==> src/rtl/melody_pkg.sv <==
// ============================================================================
// Module      : melody_pkg
// Description : Note codes, frequency table, sequencer states and the
//               half-period constant function for melody_player.
// Revision    : 1.0  initial release
// ============================================================================
`default_nettype none

package melody_pkg;

  // Note codes held in the low nibble of a ROM entry
  localparam logic [3:0] NOTE_REST = 4'd0;
  localparam logic [3:0] NOTE_C4   = 4'd1;
  localparam logic [3:0] NOTE_CS4  = 4'd2;
  localparam logic [3:0] NOTE_D4   = 4'd3;
  localparam logic [3:0] NOTE_DS4  = 4'd4;
  localparam logic [3:0] NOTE_E4   = 4'd5;
  localparam logic [3:0] NOTE_F4   = 4'd6;
  localparam logic [3:0] NOTE_FS4  = 4'd7;
  localparam logic [3:0] NOTE_G4   = 4'd8;
  localparam logic [3:0] NOTE_GS4  = 4'd9;
  localparam logic [3:0] NOTE_A4   = 4'd10;
  localparam logic [3:0] NOTE_AS4  = 4'd11;
  localparam logic [3:0] NOTE_B4   = 4'd12;
  localparam logic [3:0] NOTE_C5   = 4'd13;
  localparam logic [3:0] NOTE_CS5  = 4'd14;
  localparam logic [3:0] NOTE_D5   = 4'd15;

  // Integer frequencies in Hz for codes 1..15 (C4..D5)
  localparam logic [15:1][9:0] FREQ_HZ = {
    10'd587, 10'd554, 10'd523, 10'd494, 10'd466,
    10'd440, 10'd415, 10'd392, 10'd370, 10'd349,
    10'd330, 10'd311, 10'd294, 10'd277, 10'd262
  };

  typedef enum logic [1:0] {
    IDLE = 2'd0,
    PLAY = 2'd1,
    GAP  = 2'd2,
    DONE = 2'd3
  } state_t;

  // Tone half-period in clock cycles; a rest has no tone and returns 0
  function automatic int half_period(input int clk_hz, input logic [3:0] code);
    if (code == NOTE_REST) begin
      return 0;
    end
    return clk_hz / (2 * int'(FREQ_HZ[code]));
  endfunction

endpackage

`default_nettype wire

==> src/rtl/melody_rom.sv <==
// ============================================================================
// Module      : melody_rom
// Description : Combinational melody table, NUM_NOTES entries of
//               {dur[1:0], code[3:0]}. Swap the table to change the tune.
// Revision    : 1.0  initial release
// ============================================================================
`default_nettype none

module melody_rom
  import melody_pkg::*;
#(
  parameter int NUM_NOTES = 16,
  localparam int IDX_W = $clog2(NUM_NOTES)
) (
  input  logic [IDX_W-1:0] idx,
  output logic [5:0]       entry
);

  logic [5:0] addr;

  // Table lookup; addresses past the melody read as a short rest
  always_comb begin
    addr  = 6'(idx);
    entry = {2'd0, NOTE_REST};
    if (int'(addr) < NUM_NOTES) begin
      case (addr)
        6'd0:    entry = {2'd0, NOTE_A4};
        6'd1:    entry = {2'd0, NOTE_REST};
        6'd2:    entry = {2'd1, NOTE_C5};
        6'd3:    entry = {2'd0, NOTE_A4};
        6'd4:    entry = {2'd0, NOTE_E4};
        6'd5:    entry = {2'd0, NOTE_A4};
        6'd6:    entry = {2'd0, NOTE_C5};
        6'd7:    entry = {2'd1, NOTE_D5};
        6'd8:    entry = {2'd0, NOTE_C5};
        6'd9:    entry = {2'd0, NOTE_B4};
        6'd10:   entry = {2'd0, NOTE_A4};
        6'd11:   entry = {2'd0, NOTE_G4};
        6'd12:   entry = {2'd1, NOTE_A4};
        6'd13:   entry = {2'd0, NOTE_REST};
        6'd14:   entry = {2'd0, NOTE_E4};
        6'd15:   entry = {2'd3, NOTE_A4};
        default: entry = {2'd0, NOTE_REST};
      endcase
    end
  end

endmodule

`default_nettype wire

==> src/rtl/melody_player.sv <==
// ============================================================================
// Module      : melody_player
// Description : Square-wave alarm melody sequencer. Plays the melody_rom
//               table note by note with a silent gap after each note,
//               optionally looping. Single clock domain, no derived clocks.
//               Optional build macro MELODY_VOLUME_EN adds a 3-bit volume
//               input that gates the high half-cycles with an 8-step carrier.
// Revision    : 1.0  initial release
// ============================================================================
`default_nettype none

module melody_player
  import melody_pkg::*;
#(
  parameter int CLK_HZ    = 100_000_000,
  parameter int NUM_NOTES = 16,
  parameter int TEMPO_MS  = 125,
  parameter int GAP_MS    = 20,
  localparam int IDX_W    = $clog2(NUM_NOTES)
) (
  input  logic             CLK100MHZ,
  input  logic             reset,
  input  logic             enable,
  input  logic             loop,
`ifdef MELODY_VOLUME_EN
  input  logic [2:0]       volume,
`endif
  output logic             AUD_PWM,
  output logic             AUD_SD,
  output logic             busy,
  output logic [IDX_W-1:0] note_idx
);

  localparam int MS_CYC = CLK_HZ / 1000;
  localparam int PRE_W  = $clog2(MS_CYC);
  localparam int HP_W   = $clog2(half_period(CLK_HZ, NOTE_C4));
  localparam int DUR_W  = $clog2(4 * TEMPO_MS + GAP_MS + 1);

  state_t           state, next_state;
  logic [PRE_W-1:0] presc;
  logic [DUR_W-1:0] dur_cnt;
  logic [HP_W-1:0]  tone_cnt;
  logic             tone_hi;
  logic [5:0]       entry;
  logic [1:0]       dur;
  logic [3:0]       code;
  logic             ms_tick, note_load, gap_enter, restart;
  logic             idx_inc, idx_clr, vol_ok;
  logic [HP_W-1:0]  half_tab [16];

  // Half-period per note code, fixed at elaboration
  for (genvar c = 0; c < 16; c++) begin : g_half_tab
    assign half_tab[c] = HP_W'(half_period(CLK_HZ, 4'(c)));
  end

  melody_rom #(.NUM_NOTES(NUM_NOTES)) u_rom (
    .idx   (note_idx),
    .entry (entry)
  );

  assign dur     = entry[5:4];
  assign code    = entry[3:0];
  assign ms_tick = (int'(presc) == MS_CYC - 1);
  assign restart = note_load | gap_enter | ~enable;

  // Next-state logic; a low enable overrides every transition
  always_comb begin
    next_state = state;
    note_load  = 1'b0;
    gap_enter  = 1'b0;
    idx_inc    = 1'b0;
    idx_clr    = 1'b0;
    if (!enable) begin
      next_state = IDLE;
      idx_clr    = 1'b1;
    end else begin
      case (state)
        IDLE: begin
          next_state = PLAY;
          note_load  = 1'b1;
          idx_clr    = 1'b1;
        end
        PLAY: begin
          if (ms_tick && int'(dur_cnt) == (int'(dur) + 1) * TEMPO_MS - 1) begin
            next_state = GAP;
            gap_enter  = 1'b1;
          end
        end
        GAP: begin
          if (ms_tick && int'(dur_cnt) == GAP_MS - 1) begin
            if (int'(note_idx) < NUM_NOTES - 1) begin
              next_state = PLAY;
              note_load  = 1'b1;
              idx_inc    = 1'b1;
            end else if (loop) begin
              next_state = PLAY;
              note_load  = 1'b1;
              idx_clr    = 1'b1;
            end else begin
              next_state = DONE;
            end
          end
        end
        default: next_state = state;
      endcase
    end
  end

  // State register
  always_ff @(posedge CLK100MHZ or posedge reset) begin
    if (reset) state <= IDLE;
    else       state <= next_state;
  end

  // Current ROM index
  always_ff @(posedge CLK100MHZ or posedge reset) begin
    if (reset)        note_idx <= '0;
    else if (idx_clr) note_idx <= '0;
    else if (idx_inc) note_idx <= note_idx + IDX_W'(1);
  end

  // ms prescaler and ms-tick duration counter, both restarted at phase boundaries
  always_ff @(posedge CLK100MHZ or posedge reset) begin
    if (reset) begin
      presc   <= '0;
      dur_cnt <= '0;
    end else if (restart) begin
      presc   <= '0;
      dur_cnt <= '0;
    end else if (ms_tick) begin
      presc   <= '0;
      dur_cnt <= dur_cnt + DUR_W'(1);
    end else begin
      presc   <= presc + PRE_W'(1);
    end
  end

  // Tone divider; runs only inside PLAY on a pitched note, low otherwise
  always_ff @(posedge CLK100MHZ or posedge reset) begin
    if (reset) begin
      tone_cnt <= '0;
      tone_hi  <= 1'b0;
    end else if (restart || state != PLAY || code == NOTE_REST) begin
      tone_cnt <= '0;
      tone_hi  <= 1'b0;
    end else if (int'(tone_cnt) == int'(half_tab[code]) - 1) begin
      tone_cnt <= '0;
      tone_hi  <= ~tone_hi;
    end else begin
      tone_cnt <= tone_cnt + HP_W'(1);
    end
  end

`ifdef MELODY_VOLUME_EN
  logic [2:0] carrier;

  // Free-running carrier that sets the duty of the high half-cycles
  always_ff @(posedge CLK100MHZ or posedge reset) begin
    if (reset) carrier <= 3'd0;
    else       carrier <= carrier + 3'd1;
  end

  assign vol_ok = (carrier <= volume);
`else
  assign vol_ok = 1'b1;
`endif

  // Output stage; cleared on the edge that leaves PLAY so gaps and stops are silent
  always_ff @(posedge CLK100MHZ or posedge reset) begin
    if (reset) AUD_PWM <= 1'b0;
    else       AUD_PWM <= (next_state == PLAY) & tone_hi & vol_ok;
  end

  assign AUD_SD = (state == PLAY) || (state == GAP);
  assign busy   = AUD_SD;

endmodule

`default_nettype wire

==> config.mk <==
export PLATFORM = ihp-sg13g2
export DESIGN_NAME = melody_player
export DESIGN_NICKNAME = d
export VERILOG_FILES = /design/src/rtl/melody_pkg.sv /design/src/rtl/melody_rom.sv /design/src/rtl/melody_player.sv
export SDC_FILE = /design/constraint.sdc
export NUM_CORES = 1
export LEC_CHECK = 0
export ABC_AREA = 1
export ABC_CLOCK_PERIOD_IN_PS = 1800
export BUFFER_PORTS_ARGS = -buffer_cell sg13g2_buf_2
export CAP_MARGIN = 20
export CORE_MARGIN = 20
export CORE_UTILIZATION = 35
export DETAILED_ROUTE_END_ITERATION = 10
export HOLD_SLACK_MARGIN = 0.05
export MAX_ROUTING_LAYER = Metal4
export PLACE_DENSITY = 0.49
export SYNTH_ARGS = -nofsm -noshare
export SYNTH_HDL_FRONTEND = slang
export SYNTH_SLANG_ARGS = --single-unit
==> constraint.sdc <==
create_clock -name CLK100MHZ -period 1.8 [get_ports CLK100MHZ]
set_input_delay 0 -clock CLK100MHZ [delete_from_list [all_inputs] [get_ports CLK100MHZ]]
set_output_delay 0 -clock CLK100MHZ [all_outputs]
set_load 0.02 [all_outputs]
==> ihp-sg13g2_excerpts/config.mk <==
# From ihp-sg13g2/config.mk (excerpt)
# A value set with ?= is a default, which the design's own settings replace.
export DONT_USE_CELLS += \
sg13g2_lgcp_1 \
sg13g2_sighold \
sg13g2_slgcp_1 \
sg13g2_dfrbp_2
export IO_PLACER_V ?= Metal2
export IO_PLACER_H ?= Metal3
export MIN_ROUTING_LAYER    ?= Metal2
export MAX_ROUTING_LAYER    ?= Metal5
==> ihp-sg13g2_excerpts/tech.lef <==
# From ihp-sg13g2/lef/sg13g2_tech.lef (excerpt)
LAYER Metal1
  TYPE ROUTING ;
  DIRECTION HORIZONTAL ;
  PITCH 0.42 ;
  WIDTH 0.16 ;
END Metal1
LAYER Metal2
  TYPE ROUTING ;
  DIRECTION VERTICAL ;
  PITCH 0.48 ;
  WIDTH 0.20 ;
END Metal2
LAYER Metal3
  TYPE ROUTING ;
  DIRECTION HORIZONTAL ;
  PITCH 0.42 ;
  WIDTH 0.20 ;
END Metal3
LAYER Metal4
  TYPE ROUTING ;
  DIRECTION VERTICAL ;
  PITCH 0.48 ;
  WIDTH 0.20 ;
END Metal4
LAYER Metal5
  TYPE ROUTING ;
  DIRECTION HORIZONTAL ;
  PITCH 0.42 ;
  WIDTH 0.20 ;
END Metal5
# From ihp-sg13g2/lef/sg13g2_stdcell.lef (excerpt)
SITE CoreSite
  CLASS CORE ;
  SIZE 0.48 BY 3.78 ;
END CoreSite
==> ihp-sg13g2_excerpts/setRC.tcl <==
# From ihp-sg13g2/setRC.tcl (excerpt)
# Resistance in kohm and capacitance in pF, per um of wire. Final timing uses extracted values instead.
set_layer_rc -layer Metal2 -resistance 2.53519E-03 -capacitance 1.69121E-04
set_layer_rc -layer Metal3 -resistance 1.54329E-03 -capacitance 1.82832E-04
set_layer_rc -layer Metal4 -resistance 6.31424E-04 -capacitance 1.66454E-04
set_layer_rc -layer Metal5 -resistance 6.84051E-04 -capacitance 8.57431E-05
set_wire_rc -signal -resistance 2.07259E-03 -capacitance 1.73072E-04
set_wire_rc -clock -resistance 2.48603E-03 -capacitance 1.44812E-04
==> ihp-sg13g2_excerpts/cells.lib <==
/* Excerpt of the cell library that the flow read, with its values unchanged. It holds, for a
   selection of cell families, the type with the most total area after synthesis (run 1). Some cells
   of the worst setup path after synthesis (run 1) are included. Some of that path's arcs have their
   delay table, in full. Further tables are examples, with their first few index points only.
   Everything else is left out. */
/* ihp-sg13g2/lib/sg13g2_stdcell_typ_1p20V_25C.lib */
library (sg13g2_stdcell_typ_1p20V_25C) {
  delay_model : table_lookup;
  capacitive_load_unit (1,pf);
  leakage_power_unit : "1pW";
  time_unit : "1ns";
  voltage_unit : "1V";
  input_threshold_pct_fall : 50;
  input_threshold_pct_rise : 50;
  nom_temperature : 25;
  nom_voltage : 1.2;
  output_threshold_pct_fall : 50;
  output_threshold_pct_rise : 50;
  slew_lower_threshold_pct_fall : 20;
  slew_lower_threshold_pct_rise : 20;
  slew_upper_threshold_pct_fall : 80;
  slew_upper_threshold_pct_rise : 80;
  operating_conditions (sg13g2_stdcell_typ_1p20V_25C) {
    process : 1;
    temperature : 25;
    voltage : 1.2;
  }
  power_lut_template (POWER_7x7ds1) {
    variable_1 : input_transition_time;
    variable_2 : total_output_net_capacitance;
  }
  lu_table_template (TIMING_DELAY_7x7ds1) {
    variable_1 : input_net_transition;
    variable_2 : total_output_net_capacitance;
  }
  power_lut_template (passive_POWER_7x1ds1) {
    variable_1 : input_transition_time;
  }
  cell (sg13g2_buf_8) {
    area : 23.5872;
    pin (X) {
      direction : "output";
      function : "A";
      timing () {
        related_pin : "A";
        timing_sense : positive_unate;
        timing_type : combinational;
        cell_rise (TIMING_DELAY_7x7ds1) {
          index_1 ("0.0186, 0.0966, 0.174, 0.3294, 0.6408, 1.263, 2.5074");
          index_2 ("0.001, 0.1872, 0.312, 0.5184, 0.864, 1.44, 2.4");
          values ( \
            "0.0558704, 0.128711, 0.172578, 0.244419, 0.365035, 0.565099, 0.898737", \
            "0.0936785, 0.167695, 0.211413, 0.283443, 0.403843, 0.604508, 0.938082", \
            "0.118276, 0.194256, 0.23788, 0.309986, 0.430223, 0.630608, 0.964049", \
            "0.153844, 0.234287, 0.277558, 0.348997, 0.468887, 0.668695, 1.00243", \
            "0.202884, 0.292883, 0.335451, 0.406911, 0.526009, 0.725633, 1.05896", \
            "0.269509, 0.377137, 0.419155, 0.489546, 0.608051, 0.806617, 1.13888", \
            "0.359444, 0.487487, 0.536873, 0.606497, 0.725066, 0.923544, 1.25452" \
          );
        }
      }
    }
    pin (A) {
      direction : "input";
      capacitance : 0.00856578;
    }
  }
  cell (sg13g2_dfrbpq_1) {
    area : 48.9888;
    cell_leakage_power : 510.516;
    pin (Q) {
      direction : "output";
      function : "IQ";
    }
    pin (CLK) {
      direction : "input";
      capacitance : 0.00276968;
      internal_power () {
        rise_power (passive_POWER_7x1ds1) {
          index_1 ("0.0186, 0.0966, 0.174");
          values ( \
            "0.0110468, 0.0106605, 0.0106869" \
          );
        }
      }
    }
    pin (D) {
      direction : "input";
      capacitance : 0.00141962;
    }
    pin (RESET_B) {
      direction : "input";
      capacitance : 0.00508666;
    }
    ff (IQ,IQN) {
      clear : "RESET_B'";
      clocked_on : "CLK";
      next_state : "D";
    }
  }
  cell (sg13g2_nand2_1) {
    area : 7.2576;
    cell_leakage_power : 81.2456;
    pin (Y) {
      direction : "output";
      function : "!(A*B)";
      timing () {
        related_pin : "B";
        timing_sense : negative_unate;
        timing_type : combinational;
        cell_fall (TIMING_DELAY_7x7ds1) {
          index_1 ("0.0186, 0.0966, 0.174, 0.3294, 0.6408, 1.263, 2.5074");
          index_2 ("0.001, 0.0234, 0.039, 0.0648, 0.108, 0.18, 0.3");
          values ( \
            "0.0350609, 0.128175, 0.191859, 0.297118, 0.473446, 0.766725, 1.25585", \
            "0.0596944, 0.16506, 0.229528, 0.335047, 0.5114, 0.805367, 1.2942", \
            "0.0739712, 0.196359, 0.264002, 0.370969, 0.547623, 0.84148, 1.33094", \
            "0.0923331, 0.247586, 0.323694, 0.43819, 0.618674, 0.913244, 1.40263", \
            "0.116725, 0.327295, 0.421046, 0.55329, 0.750662, 1.05624, 1.54838", \
            "0.151386, 0.445147, 0.56843, 0.735453, 0.970356, 1.31214, 1.83084", \
            "0.202186, 0.606791, 0.781096, 1.00635, 1.30755, 1.72415, 2.31785" \
          );
        }
      }
    }
    pin (A) {
      direction : "input";
      capacitance : 0.00288593;
    }
    pin (B) {
      direction : "input";
      capacitance : 0.00297812;
    }
  }
  cell (sg13g2_nor2_1) {
    area : 7.2576;
    cell_leakage_power : 82.9235;
    pin (Y) {
      direction : "output";
      function : "!(A+B)";
      internal_power () {
        related_pin : "B";
        rise_power (POWER_7x7ds1) {
          index_1 ("0.0186, 0.0966, 0.174");
          index_2 ("0.001, 0.0234, 0.039");
          values ( \
            "0.00214703, 0.00254861, 0.00255102", \
            "0.00206685, 0.00230515, 0.00233929", \
            "0.00221496, 0.00228389, 0.00230219" \
          );
        }
      }
    }
    pin (A) {
      direction : "input";
      capacitance : 0.00304068;
    }
    pin (B) {
      direction : "input";
      capacitance : 0.00291906;
    }
  }
}
Word level (Yosys, flattened, before mapping)
Memory sizes are Yosys's and may differ from the RTL's.
Cells that the tools add are included.

word-level totals
  output and inout port bits = 7
  memories = 2
  ROM bits = 384
  input port bits = 4
  register bits after elaboration = 53

memories
  memory           words  bits a word  rd ports  clocked after Yosys merged registers in  write ports  line                  text
  (no name shown)  16     18           1         0                                        0            melody_player.sv:146  end else if (int'(tone_cnt) == int'(half_tab[code]) - 1) begin
  (no name shown)  16     6            1         0                                        0            melody_rom.sv:26      case (addr)

cells by class
  reductions and logical operators = 10
  $lt $le $gt $ge = 2
  multipliers = 1
  bitwise gates (word level) = 6
  add/sub/neg operators = 7
  equal/unequal tests = 8
  multiplexer cells = 34

operators by type and width
  cell                                                                      count
  18-bit two-way mux                                                        4
  17-bit two-way mux                                                        2
  10-bit two-way mux                                                        2
  19-bit equality test                                                      1
  18-bit by 1-bit subtractor with 19-bit output (second input constant)     1
  18-bit by 1-bit adder with 18-bit output (second input constant)          1
  17-bit by 1-bit adder with 17-bit output (second input constant)          1
  17-bit by 16-bit equality test with 1-bit output (second input constant)  1
  1-bit two-way mux                                                         16
  11-bit equality test                                                      1
  10-bit by 1-bit subtractor with 11-bit output (second input constant)     1
  10-bit by 1-bit adder with 10-bit output (second input constant)          1
  10-bit by 6-bit equality test with 1-bit output (second input constant)   1
  3-bit by 7-bit multiplier with 10-bit output (second input constant)      1
  2-bit two-way mux                                                         5
  4-bit two-way mux                                                         2
  2-bit one-hot mux with 3 select lines                                     1
  2-bit nonzero test                                                        3
  5-bit greater-or-equal comparator (second input constant)                 1
  4-bit NOT with 5-bit output                                               1
  4-bit by 1-bit adder with 4-bit output (second input constant)            1
  2-bit by 1-bit equality test with 1-bit output (second input constant)    2
  4-bit logical NOT                                                         1
  4-bit less-than comparator (second input constant)                        1
  10 further kinds                                                          16

Logic depth before layout (Yosys ltp)
Gate-level depths: netlist (run 1).
An unclocked memory read counts as a cell.

  depth in word-level cells = 14
  mapped depth = 19
  mapped depth without buffers = 17

Cells and area by module
A second synthesis (run 1) with hierarchy kept.

unflattened totals
  cell total of the unflattened synthesis = 477
  area total of the unflattened synthesis = 6172.4 um2

modules (own cells, without submodules)
  module         area an instance (um2)  cells each  instances
  melody_player  5858.5                  438         1
  melody_rom     313.9                   39          1

Worst setup path after synthesis (run 1)
OpenSTA, ideal clock, no wires.

  kind = reg-to-reg
  from = register note_idx[0]
  to = register tone_cnt[13]
  required time = 1.680 ns
  stages on the path, launching flop included = 19
  clock period less this slack = 1.562 ns
  setup slack = 0.238 ns
  library setup time = 0.120 ns
  arrival time = 1.442 ns
  cell sequence = dfrbpq_1 > buf_8 > nand2_1 > inv_2 > nor2_1 > nand2_1 > nor2b_2 > buf_8 > nand2_1 > nand2_1 > nand3_1 > nor2_1 > nand2_1 > nor2_1 > nand3_1 > nand2_2 > buf_8 > buf_8 > nor2_1

between the ends
  longest elaborated chain between the ends = 14

ends and longest elaborated chain
  element                                        line                  text
  start, declared                                melody_player.sv:31   output logic [IDX_W-1:0] note_idx
  start signal, assigned                         melody_player.sv:119  else if (idx_inc) note_idx <= note_idx + IDX_W'(1);
  memory 16 x 6 bit                              -
  2-bit by 1-bit adder with 3-bit output         melody_player.sv:84   if (ms_tick && int'(dur_cnt) == (int'(dur) + 1) * TEMPO_MS - 1) begin
  3-bit by 7-bit multiplier with 10-bit output   melody_player.sv:84
  10-bit by 1-bit subtractor with 11-bit output  melody_player.sv:84
  11-bit equality test                           melody_player.sv:84
  1-bit logical AND                              melody_player.sv:84
  1-bit two-way mux                              melody_player.sv:84
  1-bit two-way mux                              melody_player.sv:77   case (state)
  1-bit two-way mux                              melody_player.sv:73   if (!enable) begin
  1-bit OR (2 in a row)                          melody_player.sv:64   assign restart = note_load | gap_enter | ~enable;
  1-bit logical OR (2 in a row)                  melody_player.sv:143  end else if (restart || state != PLAY || code == NOTE_REST) begin
  18-bit two-way mux (*)                         melody_player.sv:143
  end signal, assigned                           melody_player.sv:150  tone_cnt <= tone_cnt + HP_W'(1);
  end, declared                                  melody_player.sv:42   logic [HP_W-1:0] tone_cnt;

Mark *: on every way between the ends. The rest lies on a longest branch, timed or not.
A chain may end at the register's enable or synchronous reset.

Worst setup path after layout (run 1)
  from = register presc[0]
  to = register presc[14]

between the ends
  longest elaborated chain between the ends = 8

ends and longest elaborated chain
  element                                                                     line                                      text
  start, declared                                                             melody_player.sv:40                       logic [PRE_W-1:0] presc;
  start signal, assigned                                                      melody_player.sv:134                      presc <= presc + PRE_W'(1);
  17-bit by 16-bit equality test with 1-bit output                            melody_player.sv:63                       assign ms_tick = (int'(presc) == MS_CYC - 1);
  1-bit logical AND, on equally long branches                                 melody_player.sv:90, melody_player.sv:84
  1-bit two-way mux, on equally long branches                                 melody_player.sv:90, melody_player.sv:84
  1-bit one-hot mux with 2 select lines or 1-bit two-way mux (tied branches)  melody_player.sv:77
  1-bit two-way mux                                                           melody_player.sv:73
  1-bit OR (2 in a row)                                                       melody_player.sv:64
  17-bit two-way mux (*)                                                      melody_player.sv:127                      end else if (restart) begin

Marks and branches as above.

Use of the excerpt's cells after synthesis (run 1)
instances and area
  cell type         count  area (um2)
  dfrbpq_1          53     2596.4
  nor2_1            94     682.2
  nand2_1           87     631.4
  buf_8             7      165.1
  other types (24)  236    2133.7
  total             477    6208.8

Cell delays on the worst setup path before layout (run 1)
OpenSTA, ideal clock, no wires.

launch
  kind = reg-to-reg
  launch clock arrival = 0.0000 ns

arc by arc
  cell type  timing arc  edges       input transition (ns)  load capacitance (pF)  cell delay (ns)
  dfrbpq_1   CLK->Q      rise->rise  0.0000                 0.0287                 0.2272
  buf_8      A->X        rise->rise  0.1244                 0.0396                 0.1180
  nand2_1    A->Y        rise->fall  0.0375                 0.0086                 0.0693
  inv_2      A->Y        fall->rise  0.0776                 0.0125                 0.0516
  nor2_1     B->Y        rise->fall  0.0430                 0.0057                 0.0411
  nand2_1    A->Y        fall->rise  0.0388                 0.0058                 0.0432
  nor2b_2    B_N->Y      rise->rise  0.0392                 0.0145                 0.1285
  buf_8      A->X        rise->rise  0.0788                 0.0303                 0.0966
  nand2_1    A->Y        rise->fall  0.0311                 0.0057                 0.0541
  nand2_1    A->Y        fall->rise  0.0525                 0.0029                 0.0381
  nand3_1    A->Y        rise->fall  0.0292                 0.0028                 0.0587
  nor2_1     B->Y        fall->rise  0.0509                 0.0031                 0.0578
  nand2_1    B->Y        rise->fall  0.0505                 0.0031                 0.0542
  nor2_1     A->Y        fall->rise  0.0352                 0.0031                 0.0594
  nand3_1    C->Y        rise->fall  0.0470                 0.0083                 0.1116
  nand2_2    A->Y        fall->rise  0.0956                 0.0087                 0.0539
  buf_8      A->X        rise->rise  0.0426                 0.0327                 0.0800
  buf_8      A->X        rise->rise  0.0307                 0.0299                 0.0731
  nor2_1     B->Y        rise->fall  0.0288                 0.0014                 0.0258

end of the path
  arrival time = 1.4420 ns
  required time = 1.6802 ns
  setup slack = 0.2382 ns

==> summary.md, run 1 <==
| Metric | Value |
|---|---|
| Status | finished, final reports clean |
| CP Buf/Inv Count | 1 |
| Post-synth top flop | dfrbpq_1 |
| Crit share post-route | between 90 and 100% |
| Worst-Margin Slew | between 200 and 250 ps |
| # DRC | 0 |
| Clk slew on worst S/H paths | around 50 ps |
| Post-synth cell types | 28 |
| Final setup fails | 0 |
| Crit path max fanout | 5 |
| DIE AREA | 0.02999 mm2 |
| Worst R2R Setup Slack | roughly 140 ps |
| Startpoint types | register |
| Post-Route Setup TNS | 0 ps |
| Vias | roughly 2,900 |
| Max-fanout violation count | 0 |
| Row count | 34 |
| Die Ht | approximately 170 um |
| Main area contributors after synthesis | dfrbpq_1 (42%), nor2_1 (11%), nand2_1 (10%), nand3_1 (5.4%), inv_1 (5.3%) |
| CTS Sinks | between 50 and 60 |
| Min Tclk post-route | between 1500 and 2000 ps |
| Global route total overflow | 0 |
| Crit Path Category | register to register |
| Crit path from | presc[0] |
| Vias in the first global route | around 3,000 |
| Clock root cell | buf_4 |
| CP delay by family, top | simple AND/OR/NAND/NOR gates |
| I/O Pins | 11 |
| Worst slew margin | roughly 90% |
| Gate Count Post-Synth | between 400 and 500 |
| Mean Syn Cell Area | ~13 um2 |
| Cts bufs inserted | 9 |
| Fin Hold WS | roughly 80 ps |
| Largest net degree at the start of global routing | 9 |
| HP Start | loop |
| Worst EP arrival | between 1500 and 2000 ps |
| Synth top area share | between 40% and 50% |
| R2r endpoint | presc[14] |
| Die W | between 150 and 200 um |
| Antenna cells | 0 |
| Core area | about 0.017 mm2 |
| Starting Density | about 36% |
| Initial antenna violation count | 0 |
| Later-pin clock latency in the skew report | around 230 ps |
| Crit-path max cell delay | ~220 ps |
| Cell Area, Synth | a little over 0.006 mm2 |
| Slowest-stage cell, CP | nand4_1 |
| Syn_nets | just under 500 |
| Maxcap violations | 0 |
| Number of synthesis warnings | 1 |
| R2R cell count | 11 |
| Final Slew Violations | 0 |
| Vias/cell | roughly 5.5 |
| Hold path depth | 6 |
| Worst-path cell chain | nand2_2, nor3_2, nand2_2, nor2b_2, nand2_2, nor3_2, nand4_1, nor3_2, buf_1, nor2_1, nor3_1 |
| Share of post-route cells with drive strength above 1 | 12.67% |
| Register bit total from synthesis | between 50 and 60 |
| H-tree depth | 3 |
| Post-DP HPWL | roughly 8.1 mm |
| Antenna-violating nets left | 0 |
| Place WS | just under 50 ps |
| Wire length per cell | 19.54 um |
| Max Root-Sink Buffers | 2 |
| Hold path endpoint | note_idx[0] |
| Fin nets | approximately 530 |
| Port buffer count | 10 |
| Final hold violations | 0 |
| Routed WL | 10.34 mm |
| DRT Pass-1 Iters | 5 |
| Static leakage | ~660 nW |
| FF-to-FF Start | presc[0] |
| Most frequent cells in the layout | nor2_1 (92), nand2_1 (83), inv_1 (64) |
| Most common cell after layout, fill and taps aside | nor2_1 |
| Final RePlAce weighted congestion | around 0.57 |
| Setup Skew | 5.709 ps |
| Crit path required time | around 1900 ps |
| Tap Cells | 0 |
| Hold Path Class | input pin to register |
| GRT Util Overall | between 6 and 7% |
| Area growth syn-to-layout | 6.984% |
| First-pass GRT wire length | around 17 mm |
| F_max | 0.6010 GHz |
| Critical Path Sink Type | register |
| Worst ir drop on vdd | roughly 0.0047 V |
| Initial detailed-routing violation count | 102 |
| Setup ws final | between 100 and 150 ps |
| Seq/Total Area, Yosys | 41.82% |
| P per Cell Area | 314.9 mW/mm2 |
| Largest area contributor in the netlist | dfrbpq_1 |
| CTS tree | built |
## cells in the mapped netlist (2+ instances only)
master / number
buf_8: 7
nor2b_2: 2
nand2b_1: 5
nand3b_1: 2
xnor2_1: 16
nor2b_1: 12
nand4_1: 8
buf_1: 3
nor4_1: 3
o21ai_1: 8
nor3_1: 33
nor3_2: 6
nand3_1: 37
nand2_2: 13
inv_1: 61
a21oi_1: 13
nor2_1: 94
nand2_1: 87
nor2_2: 5
inv_2: 2
dfrbpq_1: 53
## state kept, by name (all words and copies together) (netlist names)
register,count
tone_cnt,18
presc,17
dur_cnt,10
note_idx,4
state,2
AUD_PWM,1
tone_hi,1
## routing by layer
layer | share of wire (%) | vias to the layer above | wire length (um) | track usage [%]
Metal1 | - | 1646 | - | -
Metal2 | 56 | 1241 | 5775 | 11.98
Metal3 | 43 | 27 | 4435 | 7.608
Metal4 | 1.2 | 0 | 126 | 0
Metal5 | 0 | - | 0 | -
## area by class of cell
type	count	area (um2)
multi-input combinational	349	3084
inverter	64	357.4
fill	1151	10450
sequential	53	2600
clock buffer	9	130.6
clock inverter	3	16.33
timing repair buffer	51	453.6
## through the flow
step / std cells / cell area, um2 / power, mW / util [%]
4_1_cts: 517 / 6506 / 2.116 / 38.08
3_3_place_gp: 504 / 6343 / 1.665 / 37.12
5_1_grt: 529 / 6643 / 2.156 / 38.87
3_5_place_dp: 504 / 6343 / 1.665 / 37.12
2_1_floorplan: 477 / 6209 / 1.647 / -
6_report: 529 / 6643 / 2.092 / 38.87
## worst register-to-register path, stage delays in order, from the launching register on
cell and delay, ps:
dfrbpq_1 210, nand2_2 80, nor3_2 120, nand2_2 120
nor2b_2 100, nand2_2 80, nor3_2 150, nand4_1 220
nor3_2 210, buf_1 120, nor2_1 30, nor3_1 100
## where the power goes
group,internal [mW],switching (mW)
logic,0.0165,0.0355
clock network,0.190,0.259
registers,1.59,0.00264
total,1.79,0.297
## worst max path at each step
stage / to / slack, ps / cells past startpoint
after detailed placement: tone_cnt[15] / 50 / 13
final: presc[14] / 140 / 11
after CTS: tone_cnt[17] / 30 / 13
after floorplan: tone_cnt[13] / 240 / 18
after global routing: presc[14] / -5 / 11
after global placement: tone_cnt[15] / 60 / 13
## repair_timing
item | 4_1_cts | 5_1_grt
setup buffers | 0 | 12
setup endpoints to repair | 0 | 30
hold buffers | 1 | 0
endpoints found under the hold margin | 3 | 0
resized for setup | 0 | 14
## kinds of logic (layout without fill, tap and decap cells)
logic type	after synthesis	count (layout)	share of synthesized area, %
and+or+nand+nor	309	309	41.85
DFF	53	53	41.82
buffers and inverters	75	127	8.913
AOI/OAI and AO/OA	23	23	3.448
xor gates and xnor gates	17	17	3.974
No activity file was read; power rests on OpenSTA's default activity.
==> run 2: changes to the inputs <==
--- a/config.mk
+++ b/config.mk
@@ -15,6 +15,7 @@
 export HOLD_SLACK_MARGIN = 0.05
 export MAX_ROUTING_LAYER = Metal4
 export PLACE_DENSITY = 0.49
+export SETUP_SLACK_MARGIN = 0.5
 export SYNTH_ARGS = -nofsm -noshare
 export SYNTH_HDL_FRONTEND = slang
 export SYNTH_SLANG_ARGS = --single-unit
==> run 2 against run 1 <==
Core utilization up 8.7 points. Critical path type unchanged. Largest cell class unchanged. Clock-buffer cell count up 4. Via count up 22%. Critical endpoint is now presc[4].
==> summary.md, run 2 (synthesized netlist as in run 1, its figures left out) <==
| Metric | Value |
|---|---|
| Status | finished, final reports clean |
| Final core occ | between 40% and 50% |
| Max-fanout violation count | 0 |
| Dpl cells | 500 |
| Cts bufs inserted | 9 |
| Routed WL | 13.00 mm |
| Crit path required time | 1910 ps |
| Worst R2R Setup Slack | between 100 and 150 ps |
| Setup ws final | ~140 ps |
| Starting Density | about 36% |
| Final RePlAce weighted congestion | between 0.5 and 0.6 |
| Initial antenna violation count | 0 |
| F_max | 0.6018 GHz |
| DRT Pass-1 Iters | 4 |
| Wire length per cell | 20.06 um |
| Final std cells w/o fill | between 600 and 700 |
| Antenna-violating nets left | 0 |
| Crit Path Category | register to register |
| Combinational Power Share | under 10% |
| Cell Area, Placed | 0.006323 mm2 |
| GRT Util Overall | between 8 and 9% |
| CTS tree | built |
| Largest regs | tone_cnt x18, presc x17, dur_cnt x10 |
| Largest reg by FF count | tone_cnt |
| Vias in the first global route | 3,518 |
| Port buffer count | 10 |
| Static leakage | a little under 600 nW |
| CTS Sinks | 53 |
| DIE AREA | roughly 0.03 mm2 |
| Clk slew on worst S/H paths | approximately 50 ps |
| Place WS | 87.55 ps |
| Vias | 3,568 |
| Tap Cells | 0 |
| Most common cell after layout, fill and taps aside | buf_1 |
| Die Ht | between 150 and 200 um |
| Area growth syn-to-layout | 31.06% |
| Max reg flops | 18 |
| Final setup fails | 0 |
| Switching pwr | around 0.32 mW |
| Layout Cell Area excl Fill | 0.008138 mm2 |
| Initial detailed-routing violation count | 200 |
| Crit path max fanout | 2 |
| Power, Total | about 2.2 mW |
| Row count | 34 |
| Final hold violations | 0 |
| First-pass GRT wire length | between 20 and 25 mm |
| Largest net degree at the start of global routing | 9 |
| Maxcap violations | 0 |
| Vias/cell | about 5.5 |
| Worst-Margin Slew | approximately 240 ps |
| Fin nets | 647 |
| Crit share post-route | slightly above 90% |
| Worst EP arrival | around 1800 ps |
| Startpoint types | register |
| # DRC | 0 |
| I/O Pins | 11 |
| P per Cell Area | 265.2 mW/mm2 |
| Final Slew Violations | 0 |
| Max Root-Sink Buffers | 2 |
| Clock root cell | buf_4 |
| Post-Route Setup TNS | 0 ps |
| Core area | roughly 0.017 mm2 |
| Antenna cells | 0 |
| R2R cell count | 19 |
| H-tree depth | 3 |
| Critical Path Sink Type | register |
| Most frequent cells in the layout | buf_1 (134), nand2_1 (63), inv_1 (57) |
| Setup Skew | about 9 ps |
| Hold Path Class | input pin to register |
| Hold path depth | 6 |
| Cell-internal power | ~1.8 mW |
| Fillcell total | slightly above 1,000 |
| Worst ir drop on vdd | approximately 0.0064 V |
| Worst slew margin | between 90% and 100% |
| Power share of the clock group | between 20% and 30% |
| Fin Hold WS | a little under 100 ps |
| Die W | roughly 170 um |
| Later-pin clock latency in the skew report | 240 ps |
| Min Tclk post-route | 1662 ps |
| Switching Share | about 15% |
| RSZ-0062 raised after global routing | true |
| Reg power frac | roughly three quarters |
| Share of post-route cells with drive strength above 1 | around 28% |
| Global route total overflow | 0 |
| Post-DP HPWL | 8.292 mm |
run 2: cell types whose count changed in the layout (fill, tap and decap cells not counted), sizes merged:
cell	delta
buf	+119
run 2: what timing repair did:
item,in CTS,in global routing
setup endpoints to repair,51,53
hold endpoints to repair,3,0
pin swaps,41,25
setup buffers,116,15
hold buffers,1,0
resized for setup,77,52
run 2: worst paths after layout:
kind,startpoint,endpoint
max reg2reg,presc[1],presc[4]
min,loop,note_idx[0]
min in group asynchronous,reset,tone_cnt[6]
max in group asynchronous,reset,state[1]
max,presc[1],presc[4]
min reg2reg,tone_cnt[0],tone_cnt[0]
run 2: cell type report:
type / count / area, um2 / area share [%]
multi-input combinational: 349 / 3496 / 42.97
clock inverter: 3 / 16.33 / 0.2007
clock buffer: 13 / 159.7 / 1.962
sequential: 53 / 2613 / 32.11
timing repair buffer: 166 / 1471 / 18.08
inverter: 64 / 381.0 / 4.682
run 2: power by group through the flow:
stage                     Clock, mW  Combinational (mW)  Sequential [mW]
final                         0.489              0.0782             1.59
after global routing          0.545              0.0857             1.59
after CTS                     0.504              0.0705             1.59
after detailed placement          0              0.0491             1.62
after global placement            0              0.0493             1.62
after floorplan                   0              0.0333             1.62
run 2: critical path, cell delays in order, from the launching register on:
cell and delay (ps):
dfrbpq_2 200, nand2_2 60, nor3_2 110, buf_1 100
buf_1 80, buf_1 60, buf_1 70, buf_1 70
buf_1 70, buf_1 70, buf_1 70, buf_1 60
buf_1 60, buf_1 60, buf_1 70, buf_1 70
buf_1 70, buf_2 90, nor2_2 40, nor3_2 70
run 2: layer usage:
layer	share of wire, %	GRT usage, %	routed length (um)	up-vias
Metal5	0	-	0	-
Metal4	3.4	0.08985	445	0
Metal3	38	8.109	4901	99
Metal2	59	15.87	7648	1583
Metal1	-	-	-	1886
==> run 3: changes to the inputs <==
--- a/config.mk
+++ b/config.mk
@@ -9,6 +9,7 @@
 export ABC_CLOCK_PERIOD_IN_PS = 1800
 export BUFFER_PORTS_ARGS = -buffer_cell sg13g2_buf_2
 export CAP_MARGIN = 20
+export CORE_ASPECT_RATIO = 1.4
 export CORE_MARGIN = 20
 export CORE_UTILIZATION = 35
 export DETAILED_ROUTE_END_ITERATION = 10
==> run 3 against run 2 <==
Global-route usage barely moved. Clock power rose by 45%. Non-clock buffer count fell by 22. Design area rose by 0.87%. Clock-buffer cell count did not move. Combinational power rose by 21%. Worst setup slack improved by 50 ps. Power rose by 11%. Critical endpoint is now tone_cnt[12]. Largest cell class unchanged.
==> summary.md, run 3 (synthesized netlist as in run 1, its figures left out) <==
| Metric | Value |
|---|---|
| Starting Density | between 30% and 40% |
| R2r endpoint | tone_cnt[12] |
| Final Slew Violations | 0 |
| CTS tree | built |
| GRT Util Overall | under 10% |
| Layout Cell Area excl Fill | a little over 0.008 mm2 |
| Vias | approximately 3,400 |
| Port buffer count | 10 |
| Fin nets | 625 |
| First-pass GRT wire length | 20.25 mm |
| DRT Metal2 WL | roughly 8.0 mm |
| Hold Path Class | input pin to register |
| Initial antenna violation count | 0 |
| Routed WL | 12.62 mm |
| R2R cell count | 15 |
| Place WS | 144.1 ps |
| Crit Path Category | register to register |
| CTS Sinks | 53 |
| Final std cells w/o fill | ~630 |
| F_max | just over 0.6 GHz |
| Worst R2R Setup Slack | 190 ps |
| Grt Metal3 use | 7.220% |
| Crit path capture | tone_cnt[12] |
| Final hold violations | 0 |
| Most frequent cells in the layout | buf_1 (106), inv_1 (58), nor2_1 (58), nand2_1 (58), dfrbpq_1 (45) |
| Metal4 Usage GRT | 0% |
| Post-DP HPWL | approximately 8.5 mm |
| Final RePlAce weighted congestion | about 0.56 |
| Row count | 40 |
| Cts bufs inserted | 9 |
| Setup ws final | around 190 ps |
| Fillcell total | around 1,000 |
| Final core occ | slightly below 50% |
| Critical Path Sink Type | register |
| P per Cell Area | slightly below 300 mW/mm2 |
| Dpl cells | roughly 500 |
| Clk slew on worst S/H paths | about 30 ps |
| Later-pin clock latency in the skew report | 180 ps |
| Max Root-Sink Buffers | 2 |
| Cell Area, Placed | around 0.0064 mm2 |
| Largest regs | tone_cnt x18, presc x17, dur_cnt x10 |
| Global route total overflow | 0 |
| DRT Pass-1 Iters | 4 |
| Initial detailed-routing violation count | 176 |
| Power, Total | 2.400 mW |
| Antenna cells | 0 |
| Gr busiest metal | Metal2 |
| Core area | between 0.015 and 0.02 mm2 |
| Crit share post-route | between 80 and 90% |
| HP Start | loop |
| Die W | ~150 um |
| Crit path from | note_idx[1] |
| Metal3 Routed Length | between 4 and 5 mm |
| Crit path required time | around 1900 ps |
| H-tree depth | 3 |
| GR Layer Usage Metal2 | approximately 17% |
| Max reg flops | 18 |
| Startpoint types | register |
| Worst slew margin | 90.73% |
| Static leakage | ~590 nW |
| # DRC | 0 |
| Vias in the first global route | roughly 3,400 |
| Tap Cells | 0 |
| Wire length per cell | ~20 um |
| FF-to-FF Start | note_idx[1] |
| Crit path max fanout | 8 |
| Area growth syn-to-layout | 32.20% |
| DIE AREA | approximately 0.030 mm2 |
| Metal4 routed WL | roughly 310 um |
| Largest net degree at the start of global routing | 9 |
| I/O Pins | 11 |
| Fin Hold WS | 146.7 ps |
| Most common cell after layout, fill and taps aside | buf_1 |
| Largest reg by FF count | tone_cnt |
| Setup Skew | between 6 and 7 ps |
| Worst ir drop on vdd | between 0.015 and 0.02 V |
| Final setup fails | 0 |
| Maxcap violations | 0 |
| Clock root cell | buf_8 |
| RSZ-0062 raised after global routing | true |
| Post-Route Setup TNS | 0 ps |
| Share of post-route cells with drive strength above 1 | between 30% and 40% |
| Worst-Margin Slew | 232.3 ps |
| Max-fanout violation count | 0 |
| Vias/cell | around 5.4 |
| Status | finished, final reports clean |
| Worst EP arrival | between 1500 and 2000 ps |
| Die Ht | 197.6 um |
| Antenna-violating nets left | 0 |
| Min Tclk post-route | about 1600 ps |
-- run 3: where the power goes --
part           internal [mW]  switching [mW]
registers               1.60         0.00193
logic                 0.0452          0.0492
clock network          0.398           0.308
-- run 3: final cells by class --
type                            instances  area (um2)  share of cell area [%]
Clock buffer                           13       241.3                   2.940
Multi-Input combinational cell        349        3500                   42.64
Inverter                               64       406.4                   4.951
Sequential cell                        53        2611                   31.81
Timing Repair Buffer                  144        1433                   17.46
Clock inverter                          3       16.33                  0.1989
-- run 3: worst min-delay path by stage --
stage                  end  cells after the start
6_report       note_idx[0]                      6
5_1_grt        note_idx[0]                      6
4_1_cts        note_idx[0]                      6
3_5_place_dp      state[1]                      3
3_3_place_gp      state[1]                      3
2_1_floorplan     state[1]                      2
-- run 3: critical path, cell delays in order, from the launching register on --
cell and delay [ps]:
dfrbpq_2 210, buf_2 90, nor2_2 100, nor2_2 80, nand2_2 60, nor2b_2 130, nand2_2 100, nand2_2 60
nand2_2 110, nand3_1 80, nand2_1 80, nor2_2 70, nand3_1 110, nand2_2 90, buf_8 110, nor2_2 30
-- run 3: repair_timing --
item                       4_1_cts  5_1_grt
hold buffers                     1        0
pin swaps                       35       36
resized for setup               76       63
setup endpoints to repair       51       53
setup buffers                   90       18
hold endpoints to repair         3        0
-- run 3: routing by layer --
metal | up-vias | part of all wire [%]
Metal5 | - | 0
Metal4 | 0 | 2.5
Metal3 | 69 | 34
Metal2 | 1500 | 64
Metal1 | 1841 | -
